## config.mk

```make
export PLATFORM = ihp-sg13g2
export DESIGN_NAME = decode_unit_flat
export DESIGN_NICKNAME = d
export VERILOG_FILES = /design/src/rtl/decode_pkg.sv /design/src/rtl/decode_unit_if.sv /design/src/rtl/decode_logic.sv /design/src/rtl/decode_unit.sv /design/src/flat_wrapper.sv
export SDC_FILE = /design/constraint.sdc
export NUM_CORES = 1
export LEC_CHECK = 0
export ABC_AREA = 1
export BUFFER_PORTS_ARGS = -buffer_cell sg13g2_buf_2
export CORE_MARGIN = 20
export CORE_UTILIZATION = 50
export DETAILED_ROUTE_END_ITERATION = 7
export PLACE_DENSITY = 0.78
export SETUP_SLACK_MARGIN = 0.15
export SYNTH_ARGS = -nofsm -noshare
export SYNTH_HDL_FRONTEND = slang
export SYNTH_HIERARCHICAL = 1
export SYNTH_SLANG_ARGS = --single-unit
```

## constraint.sdc

```tcl
create_clock -name clk -period 1.6 [get_ports clk]
set_input_delay 0.08 -clock clk [delete_from_list [all_inputs] [get_ports clk]]
set_output_delay 0.08 -clock clk [all_outputs]
set_load 0.03 [all_outputs]
```

## src/rtl/decode_pkg.sv

```systemverilog
// Shared types for the decode stage: opcode encoding, instruction field positions,
// the registered control word handed to execute, and the drain/halt state encoding.
package decode_pkg;

  localparam int PC_W   = 5;
  localparam int IR_W   = 13;
  localparam int NREG   = 8;
  localparam int DATA_W = 8;
  localparam int REG_W  = 3;

  localparam int OP_MSB  = 12;
  localparam int OP_LSB  = 9;
  localparam int RD_MSB  = 8;
  localparam int RD_LSB  = 6;
  localparam int RS1_MSB = 5;
  localparam int RS1_LSB = 3;
  localparam int RS2_MSB = 2;
  localparam int RS2_LSB = 0;
  localparam int IMM3_W  = 3;
  localparam int IMM6_W  = 6;

  typedef enum logic [3:0] {
    OP_NOP  = 4'd0,
    OP_ADD  = 4'd1,
    OP_SUB  = 4'd2,
    OP_AND  = 4'd3,
    OP_OR   = 4'd4,
    OP_XOR  = 4'd5,
    OP_ADDI = 4'd6,
    OP_LDI  = 4'd7,
    OP_LD   = 4'd8,
    OP_ST   = 4'd9,
    OP_BEQ  = 4'd10,
    OP_JMP  = 4'd11,
    OP_HALT = 4'd15
  } opcode_e;

  typedef struct packed {
    logic [3:0]        alu_op;
    logic [REG_W-1:0]  rd;
    logic [REG_W-1:0]  rs1;
    logic [REG_W-1:0]  rs2;
    logic [DATA_W-1:0] imm;
    logic              we;
    logic              mem_re;
    logic              mem_we;
    logic              branch;
    logic              jump;
    logic [PC_W-1:0]   tgt;
  } ctrl_word_t;

  typedef enum logic [1:0] {
    ST_RUN    = 2'd0,
    ST_DRAIN  = 2'd1,
    ST_HALTED = 2'd2
  } state_e;

endpackage

```

## src/rtl/decode_unit_if.sv

```systemverilog
// Fetch-side, execute-side and writeback signals of the decode stage; slave is the decode side.
interface decode_unit_if;

  logic                              in_valid;
  logic                              in_ready;
  logic [decode_pkg::PC_W-1:0]       in_pc;
  logic [decode_pkg::IR_W-1:0]       in_ir;
  logic                              out_valid;
  logic                              out_ready;
  logic [decode_pkg::PC_W-1:0]       out_pc;
  logic [3:0]                        out_alu_op;
  logic [decode_pkg::REG_W-1:0]      out_rd;
  logic [decode_pkg::REG_W-1:0]      out_rs1;
  logic [decode_pkg::REG_W-1:0]      out_rs2;
  logic [decode_pkg::DATA_W-1:0]     out_imm;
  logic                              out_we;
  logic                              out_mem_re;
  logic                              out_mem_we;
  logic                              out_branch;
  logic                              out_jump;
  logic [decode_pkg::PC_W-1:0]       out_tgt;
  logic                              wb_valid;
  logic [decode_pkg::REG_W-1:0]      wb_rd;
  logic                              flush;
  logic                              halted;
  logic                              illegal;

  modport slave (
    input  in_valid, in_pc, in_ir, out_ready, wb_valid, wb_rd, flush,
    output in_ready, out_valid, out_pc, out_alu_op, out_rd, out_rs1, out_rs2, out_imm,
           out_we, out_mem_re, out_mem_we, out_branch, out_jump, out_tgt, halted, illegal
  );

  modport master (
    output in_valid, in_pc, in_ir, out_ready, wb_valid, wb_rd, flush,
    input  in_ready, out_valid, out_pc, out_alu_op, out_rd, out_rs1, out_rs2, out_imm,
           out_we, out_mem_re, out_mem_we, out_branch, out_jump, out_tgt, halted, illegal
  );

endinterface

```

## src/rtl/decode_logic.sv

```systemverilog
// Pure combinational instruction decoder: ir -> control word, source-use flags, halt/illegal.
// HALT and illegal opcodes both come out as an all-zero NOP word.
module decode_logic
  import decode_pkg::*;
(
  input  logic [IR_W-1:0] ir,
  output ctrl_word_t      ctrl,
  output logic            use_rs1,
  output logic            use_rs2,
  output logic            is_halt,
  output logic            is_illegal
);

  logic [3:0]       op;
  logic [REG_W-1:0] rd;
  logic [REG_W-1:0] rs1;
  logic [REG_W-1:0] rs2;
  logic             writes;

  always_comb begin
    op         = ir[OP_MSB:OP_LSB];
    rd         = ir[RD_MSB:RD_LSB];
    rs1        = ir[RS1_MSB:RS1_LSB];
    rs2        = ir[RS2_MSB:RS2_LSB];
    ctrl       = '0;
    use_rs1    = 1'b0;
    use_rs2    = 1'b0;
    writes     = 1'b0;
    is_halt    = 1'b0;
    is_illegal = 1'b0;

    case (op)
      OP_ADD, OP_SUB, OP_AND, OP_OR, OP_XOR: begin
        writes  = 1'b1;
        use_rs1 = 1'b1;
        use_rs2 = 1'b1;
      end
      OP_ADDI: begin
        writes   = 1'b1;
        use_rs1  = 1'b1;
        ctrl.imm = {{(DATA_W-IMM3_W){ir[IMM3_W-1]}}, ir[IMM3_W-1:0]};
      end
      OP_LDI: begin
        writes   = 1'b1;
        ctrl.imm = {{(DATA_W-IMM6_W){ir[IMM6_W-1]}}, ir[IMM6_W-1:0]};
      end
      OP_LD: begin
        writes      = 1'b1;
        use_rs1     = 1'b1;
        ctrl.mem_re = 1'b1;
      end
      OP_ST: begin
        use_rs1     = 1'b1;
        use_rs2     = 1'b1;
        ctrl.mem_we = 1'b1;
      end
      OP_BEQ: begin
        use_rs1     = 1'b1;
        use_rs2     = 1'b1;
        ctrl.branch = 1'b1;
      end
      OP_JMP: begin
        ctrl.jump = 1'b1;
        ctrl.tgt  = ir[PC_W-1:0];
      end
      OP_HALT: is_halt = 1'b1;
      OP_NOP:  ;
      default: is_illegal = 1'b1;
    endcase

    ctrl.alu_op = (is_halt || is_illegal) ? 4'(OP_NOP) : op;
    // Unused register fields are zeroed so the hazard compare can skip R0 uniformly.
    ctrl.rd     = writes  ? rd  : '0;
    ctrl.rs1    = use_rs1 ? rs1 : '0;
    ctrl.rs2    = use_rs2 ? rs2 : '0;
    ctrl.we     = writes && (rd != '0);
  end

endmodule

```

## src/rtl/decode_unit.sv

```systemverilog
// Decode stage: 1-cycle registered control word, RAW stall via pending-register scoreboard.
// Output word holds while out_valid & !out_ready; flush kills it; HALT drains then stops.
module decode_unit
  import decode_pkg::*;
(
  input  logic          clk,
  input  logic          reset,
  decode_unit_if.slave  bus
);

  ctrl_word_t      dec;
  logic            use_rs1;
  logic            use_rs2;
  logic            dec_halt;
  logic            dec_illegal;

  ctrl_word_t      out_d,       out_q;
  logic [PC_W-1:0] out_pc_d,    out_pc_q;
  logic            out_valid_d, out_valid_q;
  logic [NREG-1:0] pend_d,      pend_q;
  state_e          state_d,     state_q;
  logic            illegal_d,   illegal_q;

  logic            hz_rs1;
  logic            hz_rs2;
  logic            stall;
  logic            issue;
  logic            xfer;
  logic            in_ready;

  decode_logic u_decode_logic (
    .ir         (bus.in_ir),
    .ctrl       (dec),
    .use_rs1    (use_rs1),
    .use_rs2    (use_rs2),
    .is_halt    (dec_halt),
    .is_illegal (dec_illegal)
  );

  // A source is busy if already pending or being produced by the word sitting in the output register.
  assign hz_rs1 = use_rs1 && (dec.rs1 != '0) &&
                  (pend_q[dec.rs1] || (out_valid_q && out_q.we && (out_q.rd == dec.rs1)));
  assign hz_rs2 = use_rs2 && (dec.rs2 != '0) &&
                  (pend_q[dec.rs2] || (out_valid_q && out_q.we && (out_q.rd == dec.rs2)));
  assign stall  = hz_rs1 || hz_rs2;

  assign in_ready = (state_q == ST_RUN) && !stall && !bus.flush && (!out_valid_q || bus.out_ready);
  assign xfer     = bus.in_valid && in_ready;
  assign issue    = out_valid_q && bus.out_ready && !bus.flush;

  always_comb begin
    out_d       = out_q;
    out_pc_d    = out_pc_q;
    out_valid_d = out_valid_q;
    pend_d      = pend_q;
    state_d     = state_q;
    illegal_d   = illegal_q;

    if (xfer) begin
      out_d       = dec;
      out_pc_d    = bus.in_pc;
      out_valid_d = 1'b1;
      if (dec_illegal) illegal_d = 1'b1;
    end else if (issue || bus.flush) begin
      out_valid_d = 1'b0;
    end

    // Clear first so a same-cycle set of the same register wins.
    if (bus.wb_valid && (bus.wb_rd != '0)) pend_d[bus.wb_rd] = 1'b0;
    if (issue && out_q.we)                 pend_d[out_q.rd]  = 1'b1;

    case (state_q)
      ST_RUN:    if (xfer && dec_halt) state_d = ST_DRAIN;
      ST_DRAIN: begin
        if (bus.flush)                               state_d = ST_RUN;
        else if (!out_valid_q && (pend_q == '0))     state_d = ST_HALTED;
      end
      ST_HALTED: state_d = ST_HALTED;
      default:   state_d = ST_RUN;
    endcase
  end

  always_ff @(posedge clk or negedge reset) begin
    if (!reset) begin
      out_q       <= '0;
      out_pc_q    <= '0;
      out_valid_q <= 1'b0;
      pend_q      <= '0;
      state_q     <= ST_RUN;
      illegal_q   <= 1'b0;
    end else begin
      out_q       <= out_d;
      out_pc_q    <= out_pc_d;
      out_valid_q <= out_valid_d;
      pend_q      <= pend_d;
      state_q     <= state_d;
      illegal_q   <= illegal_d;
    end
  end

  assign bus.in_ready   = in_ready;
  assign bus.out_valid  = out_valid_q;
  assign bus.out_pc     = out_pc_q;
  assign bus.out_alu_op = out_q.alu_op;
  assign bus.out_rd     = out_q.rd;
  assign bus.out_rs1    = out_q.rs1;
  assign bus.out_rs2    = out_q.rs2;
  assign bus.out_imm    = out_q.imm;
  assign bus.out_we     = out_q.we;
  assign bus.out_mem_re = out_q.mem_re;
  assign bus.out_mem_we = out_q.mem_we;
  assign bus.out_branch = out_q.branch;
  assign bus.out_jump   = out_q.jump;
  assign bus.out_tgt    = out_q.tgt;
  assign bus.halted     = (state_q == ST_HALTED);
  assign bus.illegal    = illegal_q;

endmodule
```

## src/flat_wrapper.sv

```systemverilog
// flat-port wrapper written by rule: the top's interface ports become plain ports
module decode_unit_flat import decode_pkg::*;
  (clk, reset, bus_in_valid, bus_in_pc, bus_in_ir, bus_out_ready, bus_wb_valid, bus_wb_rd, bus_flush, bus_in_ready, bus_out_valid, bus_out_pc, bus_out_alu_op, bus_out_rd, bus_out_rs1, bus_out_rs2, bus_out_imm, bus_out_we, bus_out_mem_re, bus_out_mem_we, bus_out_branch, bus_out_jump, bus_out_tgt, bus_halted, bus_illegal);
  decode_unit_if bus_i ();
  input  logic clk;
  input  logic reset;
  input wire logic [$bits(bus_i.in_valid)-1:0] bus_in_valid;
  input wire logic [$bits(bus_i.in_pc)-1:0] bus_in_pc;
  input wire logic [$bits(bus_i.in_ir)-1:0] bus_in_ir;
  input wire logic [$bits(bus_i.out_ready)-1:0] bus_out_ready;
  input wire logic [$bits(bus_i.wb_valid)-1:0] bus_wb_valid;
  input wire logic [$bits(bus_i.wb_rd)-1:0] bus_wb_rd;
  input wire logic [$bits(bus_i.flush)-1:0] bus_flush;
  output wire logic [$bits(bus_i.in_ready)-1:0] bus_in_ready;
  output wire logic [$bits(bus_i.out_valid)-1:0] bus_out_valid;
  output wire logic [$bits(bus_i.out_pc)-1:0] bus_out_pc;
  output wire logic [$bits(bus_i.out_alu_op)-1:0] bus_out_alu_op;
  output wire logic [$bits(bus_i.out_rd)-1:0] bus_out_rd;
  output wire logic [$bits(bus_i.out_rs1)-1:0] bus_out_rs1;
  output wire logic [$bits(bus_i.out_rs2)-1:0] bus_out_rs2;
  output wire logic [$bits(bus_i.out_imm)-1:0] bus_out_imm;
  output wire logic [$bits(bus_i.out_we)-1:0] bus_out_we;
  output wire logic [$bits(bus_i.out_mem_re)-1:0] bus_out_mem_re;
  output wire logic [$bits(bus_i.out_mem_we)-1:0] bus_out_mem_we;
  output wire logic [$bits(bus_i.out_branch)-1:0] bus_out_branch;
  output wire logic [$bits(bus_i.out_jump)-1:0] bus_out_jump;
  output wire logic [$bits(bus_i.out_tgt)-1:0] bus_out_tgt;
  output wire logic [$bits(bus_i.halted)-1:0] bus_halted;
  output wire logic [$bits(bus_i.illegal)-1:0] bus_illegal;
  assign bus_i.in_valid = bus_in_valid;
  assign bus_i.in_pc = bus_in_pc;
  assign bus_i.in_ir = bus_in_ir;
  assign bus_i.out_ready = bus_out_ready;
  assign bus_i.wb_valid = bus_wb_valid;
  assign bus_i.wb_rd = bus_wb_rd;
  assign bus_i.flush = bus_flush;
  assign bus_in_ready = bus_i.in_ready;
  assign bus_out_valid = bus_i.out_valid;
  assign bus_out_pc = bus_i.out_pc;
  assign bus_out_alu_op = bus_i.out_alu_op;
  assign bus_out_rd = bus_i.out_rd;
  assign bus_out_rs1 = bus_i.out_rs1;
  assign bus_out_rs2 = bus_i.out_rs2;
  assign bus_out_imm = bus_i.out_imm;
  assign bus_out_we = bus_i.out_we;
  assign bus_out_mem_re = bus_i.out_mem_re;
  assign bus_out_mem_we = bus_i.out_mem_we;
  assign bus_out_branch = bus_i.out_branch;
  assign bus_out_jump = bus_i.out_jump;
  assign bus_out_tgt = bus_i.out_tgt;
  assign bus_halted = bus_i.halted;
  assign bus_illegal = bus_i.illegal;
  decode_unit u_core (.clk(clk), .reset(reset), .bus(bus_i));
endmodule
```

## ihp-sg13g2_excerpts/config.mk

```make
# From ihp-sg13g2/config.mk (excerpt)
# A value set with ?= is a default, which the design's own settings replace.
export DONT_USE_CELLS += \
sg13g2_lgcp_1 \
sg13g2_sighold \
sg13g2_slgcp_1 \
sg13g2_dfrbp_2
export IO_PLACER_V ?= Metal2
export IO_PLACER_H ?= Metal3
export CORE_MARGIN ?= 17.5
export PLACE_DENSITY ?= 0.65
export MIN_ROUTING_LAYER    ?= Metal2
export MAX_ROUTING_LAYER    ?= Metal5
```

## ihp-sg13g2_excerpts/tech.lef

```lef
# From ihp-sg13g2/lef/sg13g2_tech.lef (excerpt)
LAYER Metal2
  TYPE ROUTING ;
  DIRECTION VERTICAL ;
  PITCH 0.48 ;
  WIDTH 0.20 ;
END Metal2
LAYER Metal3
  TYPE ROUTING ;
  DIRECTION HORIZONTAL ;
  PITCH 0.42 ;
  WIDTH 0.20 ;
END Metal3
LAYER Metal4
  TYPE ROUTING ;
  DIRECTION VERTICAL ;
  PITCH 0.48 ;
  WIDTH 0.20 ;
END Metal4
LAYER Metal5
  TYPE ROUTING ;
  DIRECTION HORIZONTAL ;
  PITCH 0.42 ;
  WIDTH 0.20 ;
END Metal5
# From ihp-sg13g2/lef/sg13g2_stdcell.lef (excerpt)
SITE CoreSite
  CLASS CORE ;
  SIZE 0.48 BY 3.78 ;
END CoreSite
```

## ihp-sg13g2_excerpts/setRC.tcl

```tcl
# From ihp-sg13g2/setRC.tcl (excerpt)
# kohm/um and pF/um, for estimates until the routed wires are extracted.
set_layer_rc -layer Metal2 -resistance 2.53519E-03 -capacitance 1.69121E-04
set_layer_rc -layer Metal3 -resistance 1.54329E-03 -capacitance 1.82832E-04
set_layer_rc -layer Metal4 -resistance 6.31424E-04 -capacitance 1.66454E-04
set_layer_rc -layer Metal5 -resistance 6.84051E-04 -capacitance 8.57431E-05
set_wire_rc -signal -resistance 2.07259E-03 -capacitance 1.73072E-04
set_wire_rc -clock -resistance 2.48603E-03 -capacitance 1.44812E-04
```

## ihp-sg13g2_excerpts/cells.lib

```liberty
/* Parts of the Liberty data used for synthesis and timing (excerpt, values as in the source). It
   holds, for a selection of cell families, the type with the most instances after synthesis of run
   1. Some cells of the worst setup path after synthesis of run 1 are included. Delay tables are
   given for some arcs of that path, cut to the rows and columns near its slews and loads.
   Everything else is left out. */
/* ihp-sg13g2/lib/sg13g2_stdcell_typ_1p20V_25C.lib */
library (sg13g2_stdcell_typ_1p20V_25C) {
  delay_model : table_lookup;
  capacitive_load_unit (1,pf);
  leakage_power_unit : "1pW";
  time_unit : "1ns";
  voltage_unit : "1V";
  nom_temperature : 25;
  nom_voltage : 1.2;
  operating_conditions (sg13g2_stdcell_typ_1p20V_25C) {
    process : 1;
    temperature : 25;
    voltage : 1.2;
  }
  lu_table_template (TIMING_DELAY_7x7ds1) {
    variable_1 : input_net_transition;
    variable_2 : total_output_net_capacitance;
  }
  cell (sg13g2_a21oi_1) {
    area : 9.072;
    pin (Y) {
      direction : "output";
      function : "!((A1*A2)+B1)";
      max_capacitance : 0.3;
      timing () {
        related_pin : "A1";
        timing_sense : negative_unate;
        timing_type : combinational;
        cell_rise (TIMING_DELAY_7x7ds1) {
          index_1 ("0.0186, 0.0966");
          index_2 ("0.001, 0.0234, 0.039");
          values ( \
            "0.0469102, 0.178703, 0.268736", \
            "0.0726478, 0.211162, 0.301619" \
          );
        }
      }
    }
    pin (A1) {
      direction : "input";
      capacitance : 0.00301392;
    }
    pin (A2) {
      direction : "input";
      capacitance : 0.00304949;
    }
    pin (B1) {
      direction : "input";
      capacitance : 0.00287829;
    }
  }
  cell (sg13g2_buf_8) {
    area : 23.5872;
    pin (X) {
      direction : "output";
      function : "A";
      max_capacitance : 2.4;
      timing () {
        related_pin : "A";
        timing_sense : positive_unate;
        timing_type : combinational;
        cell_fall (TIMING_DELAY_7x7ds1) {
          index_1 ("0.0186, 0.0966");
          index_2 ("0.001, 0.1872");
          values ( \
            "0.0630408, 0.128584", \
            "0.100198, 0.166951" \
          );
        }
      }
    }
    pin (A) {
      direction : "input";
      capacitance : 0.00856578;
    }
  }
  cell (sg13g2_inv_1) {
    area : 5.4432;
    cell_leakage_power : 63.0032;
    pin (Y) {
      direction : "output";
      function : "!(A)";
      max_capacitance : 0.3;
    }
    pin (A) {
      direction : "input";
      capacitance : 0.00286745;
    }
  }
  cell (sg13g2_nand2_1) {
    area : 7.2576;
    cell_leakage_power : 81.2456;
    pin (Y) {
      direction : "output";
      function : "!(A*B)";
      max_capacitance : 0.3;
      timing () {
        related_pin : "A";
        timing_sense : negative_unate;
        timing_type : combinational;
        cell_rise (TIMING_DELAY_7x7ds1) {
          index_1 ("0.0186, 0.0966");
          index_2 ("0.001, 0.0234, 0.039");
          values ( \
            "0.022718, 0.0868603, 0.130096", \
            "0.0437056, 0.129513, 0.174291" \
          );
        }
      }
    }
    pin (A) {
      direction : "input";
      capacitance : 0.00288593;
    }
    pin (B) {
      direction : "input";
      capacitance : 0.00297812;
    }
  }
  cell (sg13g2_nor2_2) {
    area : 10.8864;
    pin (Y) {
      direction : "output";
      function : "!(A+B)";
      max_capacitance : 0.3;
      timing () {
        related_pin : "A";
        timing_sense : negative_unate;
        timing_type : combinational;
        cell_fall (TIMING_DELAY_7x7ds1) {
          index_1 ("0.0186, 0.0966, 0.174");
          index_2 ("0.001, 0.0234");
          values ( \
            "0.0236448, 0.0508169", \
            "0.0488899, 0.091966", \
            "0.0630889, 0.119788" \
          );
        }
      }
    }
    pin (A) {
      direction : "input";
      capacitance : 0.00580332;
    }
    pin (B) {
      direction : "input";
      capacitance : 0.00560432;
    }
  }
  cell (sg13g2_o21ai_1) {
    area : 9.072;
    cell_leakage_power : 126.64;
    pin (Y) {
      direction : "output";
      function : "!((A1+A2)*B1)";
      max_capacitance : 0.3;
    }
    pin (A1) {
      direction : "input";
      capacitance : 0.00337155;
    }
    pin (A2) {
      direction : "input";
      capacitance : 0.0033406;
    }
    pin (B1) {
      direction : "input";
      capacitance : 0.00320963;
    }
  }
}
```

# ---- Use of the excerpt's cells after synthesis of run 1
# lib_cell n area_um2
set synth_cells_by_type {}
lappend synth_cells_by_type {nand2_1 64 464.5}
lappend synth_cells_by_type {inv_1 55 299.4}
lappend synth_cells_by_type {o21ai_1 53 480.8}
lappend synth_cells_by_type {a21oi_1 12 108.9}
lappend synth_cells_by_type {nor2_2 5 54.4}
lappend synth_cells_by_type {buf_8 4 94.3}
lappend synth_cells_by_type {{types not in the excerpt (19)} 149 3487.3}
lappend synth_cells_by_type {{all cells} 342 4989.6}

# ---- Worst setup path after synthesis of run 1, arc by arc
# OpenSTA, ideal clock, no wires.
dict set report synth_launch {
  path_type {input port to flip-flop}
  port_arrival_ns 0.0800
}
# lib_cell pins edge_in_out in_slew_ns fanout load_cap_pF cell_delay_ns
set synth_arcs {}
lappend synth_arcs {nor2_1 {A to Y} {fall to rise} 0.0000 2 0.0119 0.0992}
lappend synth_arcs {nand2_2 {B to Y} {rise to fall} 0.1135 3 0.0088 0.0801}
lappend synth_arcs {inv_1 {A to Y} {fall to rise} 0.0481 1 0.0030 0.0344}
lappend synth_arcs {nor2_1 {B to Y} {rise to fall} 0.0266 1 0.0028 0.0286}
lappend synth_arcs {nand2_1 {A to Y} {fall to rise} 0.0268 1 0.0058 0.0390}
lappend synth_arcs {nor2_2 {A to Y} {rise to fall} 0.0440 4 0.0114 0.0468}
lappend synth_arcs {nor2b_1 {A to Y} {fall to rise} 0.0333 7 0.0320 0.2244}
lappend synth_arcs {xor2_1 {B to X} {rise to rise} 0.2770 1 0.0030 0.1600}
lappend synth_arcs {nor2_1 {B to Y} {rise to fall} 0.0729 1 0.0028 0.0424}
lappend synth_arcs {nand2_1 {A to Y} {fall to rise} 0.0302 1 0.0031 0.0322}
lappend synth_arcs {nand3_1 {C to Y} {rise to fall} 0.0282 1 0.0030 0.0727}
lappend synth_arcs {a21oi_1 {A1 to Y} {fall to rise} 0.0532 2 0.0054 0.0851}
lappend synth_arcs {and2_2 {A to X} {rise to rise} 0.0772 3 0.0386 0.1738}
lappend synth_arcs {nand2_2 {A to Y} {rise to fall} 0.0940 1 0.0084 0.0675}
lappend synth_arcs {buf_8 {A to X} {fall to fall} 0.0504 10 0.1009 0.1136}
lappend synth_arcs {buf_8 {A to X} {fall to fall} 0.0534 10 0.0284 0.0893}
lappend synth_arcs {nand2_1 {A to Y} {fall to rise} 0.0273 1 0.0033 0.0319}
lappend synth_arcs {o21ai_1 {B1 to Y} {rise to fall} 0.0444 1 0.0014 0.0393}
dict set report synth_path_end {
  t_arrival_ns 1.5403
  required_time_ns 1.4769
  slack_ns -0.0634
}

==> impl_results.md, run 1 <==
- GRT Resource Usage Total: 8.00%
- Worst-path clk slew: 0.04 ns
- Die W: 140 um
- Pwr/cell area: 481 mW/mm2
- Die area: 0.0196 mm2
- Fillers: 437
- Share of cells above drive strength 1: 30.3%
- Final HPWL DP: 8.35 mm
- I/O pin count: 67
- Vias/cell: 5.66
- Fmax: 612 MHz
- Number of buffers created by CTS: 9
- Yosys warns: 5
- Max-slew violations: 0
- Worst min path class: in -> reg
- Post-synthesis cell type count: 25
- CP most frequent cell: buf_1
- Post-synthesis sequential area ratio: 47.1%
- Row count: 25
- Slowest-stage cell, CP: nor2_2
- Clock power share: 14.1%
- Well tap count: 0
- Final non-filler cell total: 498
- Global-route wire length before repair: 17.3 mm
- Setup Viol. Count Final: 5
- Worst slew pin tran: 0.351 ns
- CP required: 1.71 ns
- Final worst-path cycle share: 102%
- Clock latency at the later pin of the worst-skew pair: 0.24 ns
- RSZ-0062 raised after global routing: true
- Total wire length: 11.5 mm
- Worst Skew: 0.00658 ns
- Internal power: 2.42 mW
- Status: finished, violations left
- Max-Cap Viols: 0
- Syn Area/Cell: 14.6 um2
- Hold Fails Final Rpt: 0
- Yosys reg bits: 48
- CTS tree: built
- Final min period: 1.63 ns
- Pre-CTS WS: -0.300 ns
- Critical Path Fanout Max: 4
- PnR worst setup slack: -0.0334 ns
- Initial antenna violation count: 0
- Buffers & Inverters on Critical Path: 18
- CTS root buf: buf_4
- Vias in the first global route: 2727
- CTS sink cnt: 48
- Starting Density: 53.1%
- DR vias: 2820
- Max-fanout violation count: 0
- DRC Markers: 0
- PortBufs: 66
- Net Sw Frac: 25.1%
- Reg power frac: 60.3%
- ANT nets after route: 0
- Critical Path Start Type: input port
- Violated checks: negative setup slack
- Kind of cell adding the most delay to the critical path: buffers and inverters
- Post-Syn Nets: 369
- Largest net degree at the start of global routing: 9
- Iteration-0 DRC Markers: 172
- Gpl congestion: 0.486
- Comb pwr share: 25.6%
- Nets: 527
- Drt first pass iters: 5
- H-tree lvl count: 3
- Synthesized cell area: 0.00499 mm2
- Antenna diode count: 0
- Core area: 0.00939 mm2
- Post-Place Cells: 455
- Peak supply drop: 5.09 mV
- Clk buf depth: 2
- Critical path class: in -> reg
- Routed len/inst: 23.2 um
- Switch Pwr: 0.810 mW
- CP endpoint kind: register
- Chip height: 140 um
- Slew headroom: 86.0%
- Area growth syn-to-layout: 34.5%
- Max stage delay on crit path: 0.11 ns
- Leak: 220 nW
- CP arrival: 1.74 ns
- Post-Syn Instances: 342
- Total gr overflow: 0
- Fin util: 71.5%
[through the flow]
stage	cell area [um2]	setup TNS [ns]	power, mW	hold slack [ns]
floorplan	5030	0	2.41	0.161
global placement	5870	-1.66	2.66	0.239
detailed placement	5870	-5.86	2.68	0.248
CTS	6470	0	3.19	0.000919
global route	6710	-1.67	3.35	0.00381
finish	6710	-0.0852	3.23	0.0173
[Yosys cell counts, drive strengths merged]
master / number / area, um2
nand2: 75 / 584
inv: 61 / 365
o21ai: 53 / 481
dfrbpq: 48 / 2350
nor2: 25 / 200
nand3: 18 / 163
a21oi: 12 / 109
buf: 11 / 336
nor2b: 10 / 94.3
nor3: 9 / 81.6
nand2b: 7 / 63.5
xor2: 5 / 72.6
nand4: 4 / 43.5
and2: 2 / 20.0
nor4: 1 / 10.9
xnor2: 1 / 14.5
[layout make-up]
type / instances / area, um2 / area share, %
clock buffer: 9 / 131 / 1.95
inverter: 61 / 368 / 5.49
multi-input combinational: 222 / 2060 / 30.6
sequential: 48 / 2350 / 35.0
timing repair buffer: 158 / 1810 / 26.9
[layout by cell type (no fill, tap or decap)]
master / instances
inv_8: 1
xnor2_1: 1
inv_2: 4
nor3_1: 9
nand2_1: 53
nor2b_1: 7
nand2_2: 22
nor2_1: 11
buf_2: 67
and2_2: 1
nand3_1: 18
nand4_1: 4
o21ai_1: 53
and2_1: 1
buf_1: 66
dlygate4sd3_1: 5
nor2b_2: 3
nor2_2: 14
a21oi_1: 5
xor2_1: 5
inv_4: 3
inv_1: 53
buf_4: 10
a21oi_2: 7
buf_8: 11
nor4_1: 1
dfrbpq_1: 48
buf_16: 8
nand2b_1: 7
[flip-flops by register name, indices dropped and copies added (netlist names), 3 cells and up]
name,cells
u_core/bus.out_rs2,3
u_core/bus.out_tgt,5
u_core/bus.out_rs1,3
u_core/bus.out_imm,8
u_core/bus.out_pc,5
u_core/bus.out_alu_op,4
u_core/bus.out_rd,3
u_core/pend_q,8
[worst min-delay path, cell delays in order]
cell	delay (ns)
buf_2	0.06
inv_1	0.03
o21ai_1	0.05
[what timing repair did]
item | 4_1_cts | 5_1_grt
hold endpoints to repair | 3 | 2
setup endpoints to repair | 37 | 40
gates resized for setup | 30 | 23
hold buffers | 3 | 2
pin swaps | 19 | 19
setup buffers | 24 | 5
[cells by family (layout without fill, tap and decap cells)]
group	Yosys count	in the layout	synth area share, %
compound gates	65	65	11.8
simple gates	151	151	25.3
flops	48	48	47.1
xor+xnor	6	6	1.75
buf+inv	72	228	14.0
[power groups by stage]
stage | clock network, mW | logic [mW] | registers (mW)
after floorplan | 0 | 0.316 | 2.09
after global placement | 0 | 0.697 | 1.96
after detailed placement | 0 | 0.713 | 1.97
after CTS | 0.470 | 0.776 | 1.95
after global routing | 0.509 | 0.882 | 1.96
final | 0.454 | 0.826 | 1.95
[path summary, 6_finish.rpt]
path | startpoint | endpoint | slack (ns) | cells past startpoint
setup reg to reg | u_core/bus.out_rd[0]$_DFFE_PN0P_ | u_core/bus.out_tgt[1]$_DFFE_PN0P_ | 0.18 | 10
max in group asynchronous | reset | u_core/state_q[1]$_DFFE_PN0P_ | 1.01 | 3
min in group asynchronous | reset | u_core/bus.out_tgt[4]$_DFFE_PN0P_ | 0.08 | 1
hold reg to reg | u_core/bus.out_imm[6]$_DFFE_PN0P_ | u_core/bus.out_imm[6]$_DFFE_PN0P_ | 0.29 | 2
setup / recovery | bus_in_ir[9] | u_core/bus.out_rd[0]$_DFFE_PN0P_ | -0.03 | 25
hold / removal | bus_in_pc[4] | u_core/bus.out_pc[4]$_DFFE_PN0P_ | 0.02 | 3
[metal layers]
metal	track usage [%]	part of all wire (%)	wire, um
Metal2	21.6	54	6250
Metal3	11.4	39	4560
Metal4	0.406	6.3	732
Metal5	0	0	0
(Power assumes the default switching activity.)
==> inputs of run 2 (changes only) <==
--- a/config.mk
+++ b/config.mk
@@ -5,13 +5,11 @@
 export SDC_FILE = /design/constraint.sdc
 export NUM_CORES = 1
 export LEC_CHECK = 0
-export ABC_AREA = 1
 export BUFFER_PORTS_ARGS = -buffer_cell sg13g2_buf_2
 export CORE_MARGIN = 20
-export CORE_UTILIZATION = 50
+export CORE_UTILIZATION = 49
 export DETAILED_ROUTE_END_ITERATION = 7
 export PLACE_DENSITY = 0.78
-export SETUP_SLACK_MARGIN = 0.15
 export SYNTH_ARGS = -nofsm -noshare
 export SYNTH_HDL_FRONTEND = slang
 export SYNTH_HIERARCHICAL = 1
==> run 2 against run 1 <==
  * The run now ends clean
  * First-iteration DRC count fell by 27%
  * Sequential share of layout area increased by 6.6 points
  * Clock-buffer cell count did not move
  * Non-clock buffer count decreased by 41
  * Critical path depth is 14 lower
  * Via count fell by 29%
  * Final cell count fell by 31%
  * Die area fell by 4.8%
  * Register-to-register slack improved by 0.02 ns
==> impl_results.md, run 2 <==
- Status: finished clean
- Well tap count: 0 (unchanged)
- Critical Path Start Type: input port
- Post-Syn Nets: 259 (-30%)
- Final HPWL DP: 7.32 mm (-12%)
- CTS sink cnt: 48 (unchanged)
- Most common cell after layout, fill and taps aside: buf_2
- Antenna diode count: 0 (unchanged)
- Top cells by area, synth: dfrbpq_1 52%, mux2_1 14%, and2_1 4.6%
- CP arrival: 1.51 ns (-0.23 ns)
- Worst Skew: 0.00416 ns (-0.00242 ns)
- PortBufs: 66 (unchanged)
- Fmax: 631 MHz (+3.0%)
- Top_reg_cell synth: dfrbpq_1
- Clk buf depth: 2 (unchanged)
- I/O pin count: 67 (unchanged)
- Row count: 24 (-4.0%)
- Area share of the leading cell type in the synthesized netlist: 51.5% (+4.4 points)
- Syn Area/Cell: 19.7 um2 (+35%)
- CP endpoint kind: output port
- Number of buffers created by CTS: 9 (unchanged)
- Commonest cells after routing, fill and taps aside: 75 x buf_2, 48 x dfrbpq_1, 35 x mux2_1, 34 x buf_1, 21 x and2_1
- RSZ-0062 raised after global routing: true
- Crit-path cells: buf_16 > a21o_1 > a221oi_1 > buf_2 > and2_2 > mux4_1 > nand3_1 > nand3_1 > buf_1 > nor4_2 > buf_2
- Gpl congestion: 0.526 (+8.1%)
- Core area: 0.00871 mm2 (-7.2%)
- Iteration-0 DRC Markers: 126 (-27%)
- Pwr/cell area: 535 mW/mm2 (+11%)
- Leak: 230 nW (+4.7%)
- Fin area: 0.00565 mm2 (-16%)
- Die W: 137 um (-2.4%)
- Final worst-path cycle share: 99.1% (-3.0 points)
- Worst min path class: in -> reg
- Post-synthesis sequential area ratio: 51.5% (+4.4 points)
- Drt first pass iters: 4 (-1)
- Critical path class: in -> out
- # hold bufs at CTS: 0 (-3)
- Starting Density: 52.4% (-0.74 points)
- Total wire length: 9.14 mm (-21%)
- Commonest cells post-synth: 48 x dfrbpq_1, 35 x mux2_1, 23 x and2_1
- Nets: 375 (-29%)
- Post-Place Cell Area: 0.00539 mm2 (-8.3%)
- Initial antenna violation count: 0 (unchanged)
- Final min period: 1.59 ns (-0.0475 ns)
- Max-slew violations: 0 (unchanged)
- Buffers & Inverters on Critical Path: 4 (-14)
- Yosys reg bits: 48 (unchanged)
- Max-fanout violation count: 0 (unchanged)
- Total Power: 3.02 mW (-6.3%)
- H-tree lvl count: 3 (unchanged)
- Hold Fails Final Rpt: 0 (unchanged)
- CTS root buf: buf_4
- Critical Path Fanout Max: 6 (+2)
- Most common cell in the netlist: dfrbpq_1
- Slowest-stage cell, CP: mux4_1
- Slew headroom: 90.4% (+4.4 points)
- Global-route wire length before repair: 14.2 mm (-18%)
- CP required: 1.52 ns (-0.19 ns)
- CTS tree: built
- Area growth syn-to-layout: 23.8%
- Max-Cap Viols: 0 (unchanged)
- DRC Markers: 0 (unchanged)
- Max stage delay on crit path: 0.24 ns (+0.13 ns)
- Synthesized cell area: 0.00456 mm2 (-8.5%)
- Vias in the first global route: 2145 (-21%)
- Total gr overflow: 0 (unchanged)
- Setup Viol. Count Final: 0 (-5)
- Routed len/inst: 26.4 um (+14%)
- DR vias: 2002 (-29%)
- Worst slew pin tran: 0.241 ns (-0.111 ns)
- Share of cells above drive strength 1: 29.2% (-1.1 points)
- ANT nets after route: 0 (unchanged)
- Clock latency at the later pin of the worst-skew pair: 0.23 ns (about the same)
- Synth area leader: dfrbpq_1
- Post-Syn Instances: 232 (-32%)
- Yosys warns: 5 (unchanged)
- Worst-path clk slew: 0.04 ns (about the same)
- Die area: 0.0186 mm2 (-4.8%)
- Peak supply drop: 6.90 mV (+35%)
- Chip height: 137 um (-2.4%)
- Post-synthesis cell type count: 28 (+12%)
- Vias/cell: 5.79 (+2.2%)
- GRT Resource Usage Total: 7.07% (-0.92 points)
- Largest net degree at the start of global routing: 9 (unchanged)
- Kind of cell adding the most delay to the critical path: simple AND/OR/NAND/NOR gates
[run 2: cell types whose count changed in the layout (fill, tap and decap cells not counted), sizes merged, moves of 9 or more]
| cell | delta |
|---|---|
| mux2 | +39 |
| nand3 | -14 |
| buf | -36 |
| o21ai | -36 |
| inv | -50 |
| a21oi | -9 |
| nand2 | -64 |
| and2 | +21 |
| nor2 | -16 |
[run 2: cell type report]
cell class / count / area (um2)
Multi-Input combinational cell: 161 / 1980
Timing Repair Buffer: 117 / 1130
Inverter: 11 / 59.9
Sequential cell: 48 / 2350
Clock buffer: 9 / 131
Fill cell: 429 / 3060
[run 2: cells by family after synthesis]
logic type                count (synthesis)  synth area share, %
buffers and inverters                    23                 5.61
AOI/OAI and AO/OA                        29                 6.56
xor gates and xnor gates                  6                 1.91
and+or+nand+nor                          85                 17.1
muxes                                    41                 17.3
DFF                                      48                 51.5
[run 2: worst register-to-register path: cells and delay by family (launching register included)]
kind	cells	stage delay (ns)
DFF	1	0.27
and+or+nand+nor	2	0.27
buffers and inverters	2	0.24
AOI/OAI and AO/OA	1	0.22
muxes	1	0.17
xor gates and xnor gates	1	0.13
[run 2: where the power goes]
group,switching (mW),total [mW],internal [mW]
Sequential,0.0745,1.91,1.83
Combinational,0.348,0.668,0.319
Clock,0.241,0.448,0.206
[run 2: layer usage]
| layer | share of wire, % | up-vias | routed length [um] | track usage [%] |
|---|---|---|---|---|
| Metal1 | - | 1075 | - | - |
| Metal2 | 50 | 875 | 4590 | 17.5 |
| Metal3 | 46 | 52 | 4240 | 11.4 |
| Metal4 | 3.3 | 0 | 305 | 0.0513 |
| Metal5 | 0 | - | 0 | 0 |
[run 2: worst paths after layout]
kind,startpoint,end,slack (ns),depth (start not counted)
setup / recovery,bus_in_ir[10],bus_in_ready,0.01,11
hold / removal,bus_in_pc[2],u_core/bus.out_pc[2]$_DFFE_PN0P_,0.05,2
setup reg to reg,u_core/bus.out_rd[1]$_DFFE_PN0P_,u_core/bus.out_rs1[0]$_DFFE_PN0P_,0.20,7
hold reg to reg,u_core/bus.illegal$_DFFE_PN0P_,u_core/bus.illegal$_DFFE_PN0P_,0.30,1
max in group asynchronous,reset,u_core/bus.illegal$_DFFE_PN0P_,1.03,3
min in group asynchronous,reset,u_core/pend_q[7]$_DFF_PN0_,0.10,1
[run 2: metrics by stage]
| stage | hold WS [ns] | worst slack, ns | instances | utilization (%) | setup TNS, ns |
|---|---|---|---|---|---|
| detailed placement | 0.278 | -0.339 | 333 | 61.9 | -11.82 |
| global route | 0.0257 | -0.107 | 346 | 64.9 | -2.72 |
| CTS | 0.0343 | 0.000772 | 344 | 63.7 | 0 |
| floorplan | 0.177 | -0.267 | 232 | - | -8.48 |
| finish | 0.0461 | 0.0141 | 346 | 64.9 | 0 |
| global placement | 0.268 | -0.249 | 333 | 61.9 | -8.96 |
[run 2: what timing repair did]
action / 4_1_cts / 5_1_grt
resized for setup: 3 / 11
gates cloned: 0 / 0
setup buffers: 2 / 2
setup endpoints to repair: 39 / 40
pin swaps: 1 / 10
==> inputs of run 3 (changes only) <==
--- a/config.mk
+++ b/config.mk
@@ -5,11 +5,11 @@
 export SDC_FILE = /design/constraint.sdc
 export NUM_CORES = 1
 export LEC_CHECK = 0
-export BUFFER_PORTS_ARGS = -buffer_cell sg13g2_buf_2
-export CORE_MARGIN = 20
-export CORE_UTILIZATION = 49
+export CORE_MARGIN = 22
+export CORE_UTILIZATION = 55
 export DETAILED_ROUTE_END_ITERATION = 7
-export PLACE_DENSITY = 0.78
+export DONT_BUFFER_PORTS = 1
+export PLACE_DENSITY = 0.76
 export SYNTH_ARGS = -nofsm -noshare
 export SYNTH_HDL_FRONTEND = slang
 export SYNTH_HIERARCHICAL = 1
==> run 3 against run 2 <==
  * First-iteration DRC count is 25% lower
  * Via count is 10% lower
  * Combinational power is 38% lower
  * Clock-buffer cell count stayed put
  * Critical path depth stayed put
  * Non-clock buffer count is 64 lower
  * Power is 4.2% lower
  * Die area is 2.1% lower
  * Worst hold slack worse by 0.032 ns
==> impl_results.md, run 3 (synthesis results as in run 2) <==
- Status: finished clean
- Worst hold path cell count: 2 (unchanged)
- Peak supply drop: 4.78 mV (-31%)
- Vias in the first global route: 1772 (-17%)
- Worst slew pin tran: 0.326 ns (+0.0858 ns)
- PnR worst setup slack: 0.0859 ns (+0.0718 ns)
- Crit path from: bus_in_ir[12]
- Clock power share: 15.3% (+0.5 points)
- CP arrival: 1.62 ns (+0.11 ns)
- Worst Skew: 0.00370 ns (-0.000454 ns)
- Worst min path class: in -> reg
- Hold Fails Final Rpt: 0 (unchanged)
- I/O pin count: 67 (unchanged)
- Fillers: 390 (-9.1%)
- Crit-path cells: or2_1 > a221oi_1 > buf_2 > and2_2 > mux2_1 > a221oi_1 > nor3_1 > buf_1 > or4_2 > buf_1 > o21ai_1
- Hold Path End: u_core/bus.out_mem_re$_DFFE_PN0P_
- CP endpoint kind: register
- Largest net degree at the start of global routing: 49 (+40)
- Starting Density: 57.9% (+5.5 points)
- Pre-CTS WS: -0.283 ns (+0.0568 ns)
- Gpl congestion: 0.519 (-1.2%)
- Register-to-Register Path Depth: 8 (+1)
- Drt first pass iters: 4 (unchanged)
- Pwr/cell area: 571 mW/mm2 (+6.8%)
- Routed len/inst: 31.6 um (+19%)
- DRC Markers: 0 (unchanged)
- Max stage delay on crit path: 0.32 ns (+0.08 ns)
- Core area: 0.00789 mm2 (-9.4%)
- Global-route wire length before repair: 12.6 mm (-11%)
- Max-slew violations: 0 (unchanged)
- H-tree lvl count: 3 (unchanged)
- Clock latency at the later pin of the worst-skew pair: 0.23 ns (about the same)
- CP required: 1.71 ns (+0.19 ns)
- Critical path class: in -> reg
- R2R Path End: u_core/state_q[0]$_DFFE_PN0P_
- RSZ-0062 raised after global routing: true
- Row count: 23 (-4.2%)
- Die area: 0.0182 mm2 (-2.1%)
- Iteration-0 DRC Markers: 95 (-25%)
- Slew headroom: 87.0% (-3.4 points)
- Worst hold start: bus_in_ir[10]
- Critical Path Start Type: input port
- Worst R2R Setup Slack: 0.16 ns (-0.04 ns)
- ANT nets after route: 0 (unchanged)
- Share of cells above drive strength 1: 13.1% (-16 points)
- Internal power: 2.27 mW (-3.8%)
- Antenna diode count: 0 (unchanged)
- Fmax: 660 MHz (+4.7%)
- Number of buffers created by CTS: 9 (unchanged)
- CTS sink cnt: 48 (unchanged)
- Initial antenna violation count: 0 (unchanged)
- PortBufs: 0 (-100%)
- Max-fanout violation count: 0 (unchanged)
- Vias/cell: 6.39 (+10%)
- CTS root buf: buf_4
- Setup Viol. Count Final: 0 (unchanged)
- Area growth syn-to-layout: 11.0%
- Reg power frac: 70.5% (+7.4 points)
- Well tap count: 0 (unchanged)
- DR vias: 1801 (-10%)
- Nets: 311 (-17%)
- GRT Resource Usage Total: 6.56% (-0.51 points)
- Total gr overflow: 0 (unchanged)
- Comb pwr share: 14.2% (-7.9 points)
- Max-Cap Viols: 0 (unchanged)
- Final min period: 1.51 ns (-0.0718 ns)
- Leak: 206 nW (-10%)
- Die W: 135 um (-1.0%)
- Total Power: 2.90 mW (-4.2%)
- Critical Path Fanout Max: 9 (+3)
- Total wire length: 8.90 mm (-2.6%)
- Most common cell after layout, fill and taps aside: dfrbpq_1
- Chip height: 135 um (-1.0%)
- Commonest cells after routing, fill and taps aside: 48 x dfrbpq_1, 35 x mux2_1, 29 x buf_1, 18 x and2_1, 17 x o21ai_1
- Worst-path clk slew: 0.04 ns (about the same)
- Final HPWL DP: 6.66 mm (-9.0%)
- Net Sw Frac: 21.6% (-0.37 points)
- Final worst-path cycle share: 94.6% (-4.5 points)
- Slowest-stage cell, CP: or4_2
- Reg-to-reg startpoint: u_core/bus.out_valid$_DFFE_PN0P_
- Switch Pwr: 0.625 mW (-5.8%)
- Clk buf depth: 2 (unchanged)
- CTS tree: built
[run 3: cell types whose count changed in the layout (fill, tap and decap cells not counted), sizes merged]
cell / previous run / this run
dlygate4sd3: 0 / 9
buf: 126 / 53
[run 3: worst max-delay path by stage]
stage | cells past startpoint | end | slack (ns)
finish | 11 | u_core/state_q[0]$_DFFE_PN0P_ | 0.09
global route | 10 | bus_in_ready | -0.006
CTS | 12 | u_core/bus.out_pc[1]$_DFFE_PN0P_ | 0.006
detailed placement | 9 | u_core/bus.out_pc[0]$_DFFE_PN0P_ | -0.28
global placement | 9 | u_core/bus.out_mem_re$_DFFE_PN0P_ | -0.22
floorplan | 11 | u_core/bus.out_we$_DFFE_PN0P_ | -0.27
[run 3: area by class of cell]
class,instances,area (um2),area share [%]
sequential,48,2350,46.4
timing repair buffer,53,539,10.6
clock buffer,9,131,2.58
multi-input combinational,161,1980,39.2
inverter,11,59.9,1.18
[run 3: worst max-delay path, delay by kind of cell]
kind	cells	cell delay (ns)
compound gates	3	0.33
simple gates	4	0.69
buf+inv	3	0.33
mux	1	0.18
[run 3: timing repair]
item,in CTS,in global routing
endpoints found under the setup margin,38,40
setup buffers,2,6
endpoints found under the hold margin,53,2
pin swaps,2,8
hold buffers,6,3
resized for setup,1,14
[run 3: power by group through the flow]
stage	Combinational (mW)	Sequential, mW	Clock (mW)
2_1_floorplan	0.289	2.05	0
3_3_place_gp	0.350	2.07	0
3_5_place_dp	0.357	2.07	0
4_1_cts	0.385	2.05	0.455
5_1_grt	0.446	2.06	0.497
6_report	0.411	2.04	0.443
[run 3: per-layer routing]
metal | up-vias | wire length, um | GRT usage (%)
Metal4 | 0 | 168 | 0
Metal2 | 832 | 4620 | 16.6
Metal1 | 945 | - | -
Metal5 | - | 0 | 0
Metal3 | 24 | 4110 | 10.5
[run 3: metrics by stage]
step | utilization [%] | hold slack, ns | instances | instance area, um2 | setup TNS (ns)
6_report | 64.2 | 0.0141 | 282 | 5070 | 0
5_1_grt | 64.2 | 0.00324 | 282 | 5070 | -0.00620
4_1_cts | 61.6 | 0.0109 | 265 | 4860 | 0
3_5_place_dp | 58.3 | 0.196 | 248 | 4600 | -10.36
3_3_place_gp | 58.3 | 0.197 | 248 | 4600 | -8.02
2_1_floorplan | - | 0.177 | 232 | 4610 | -8.48
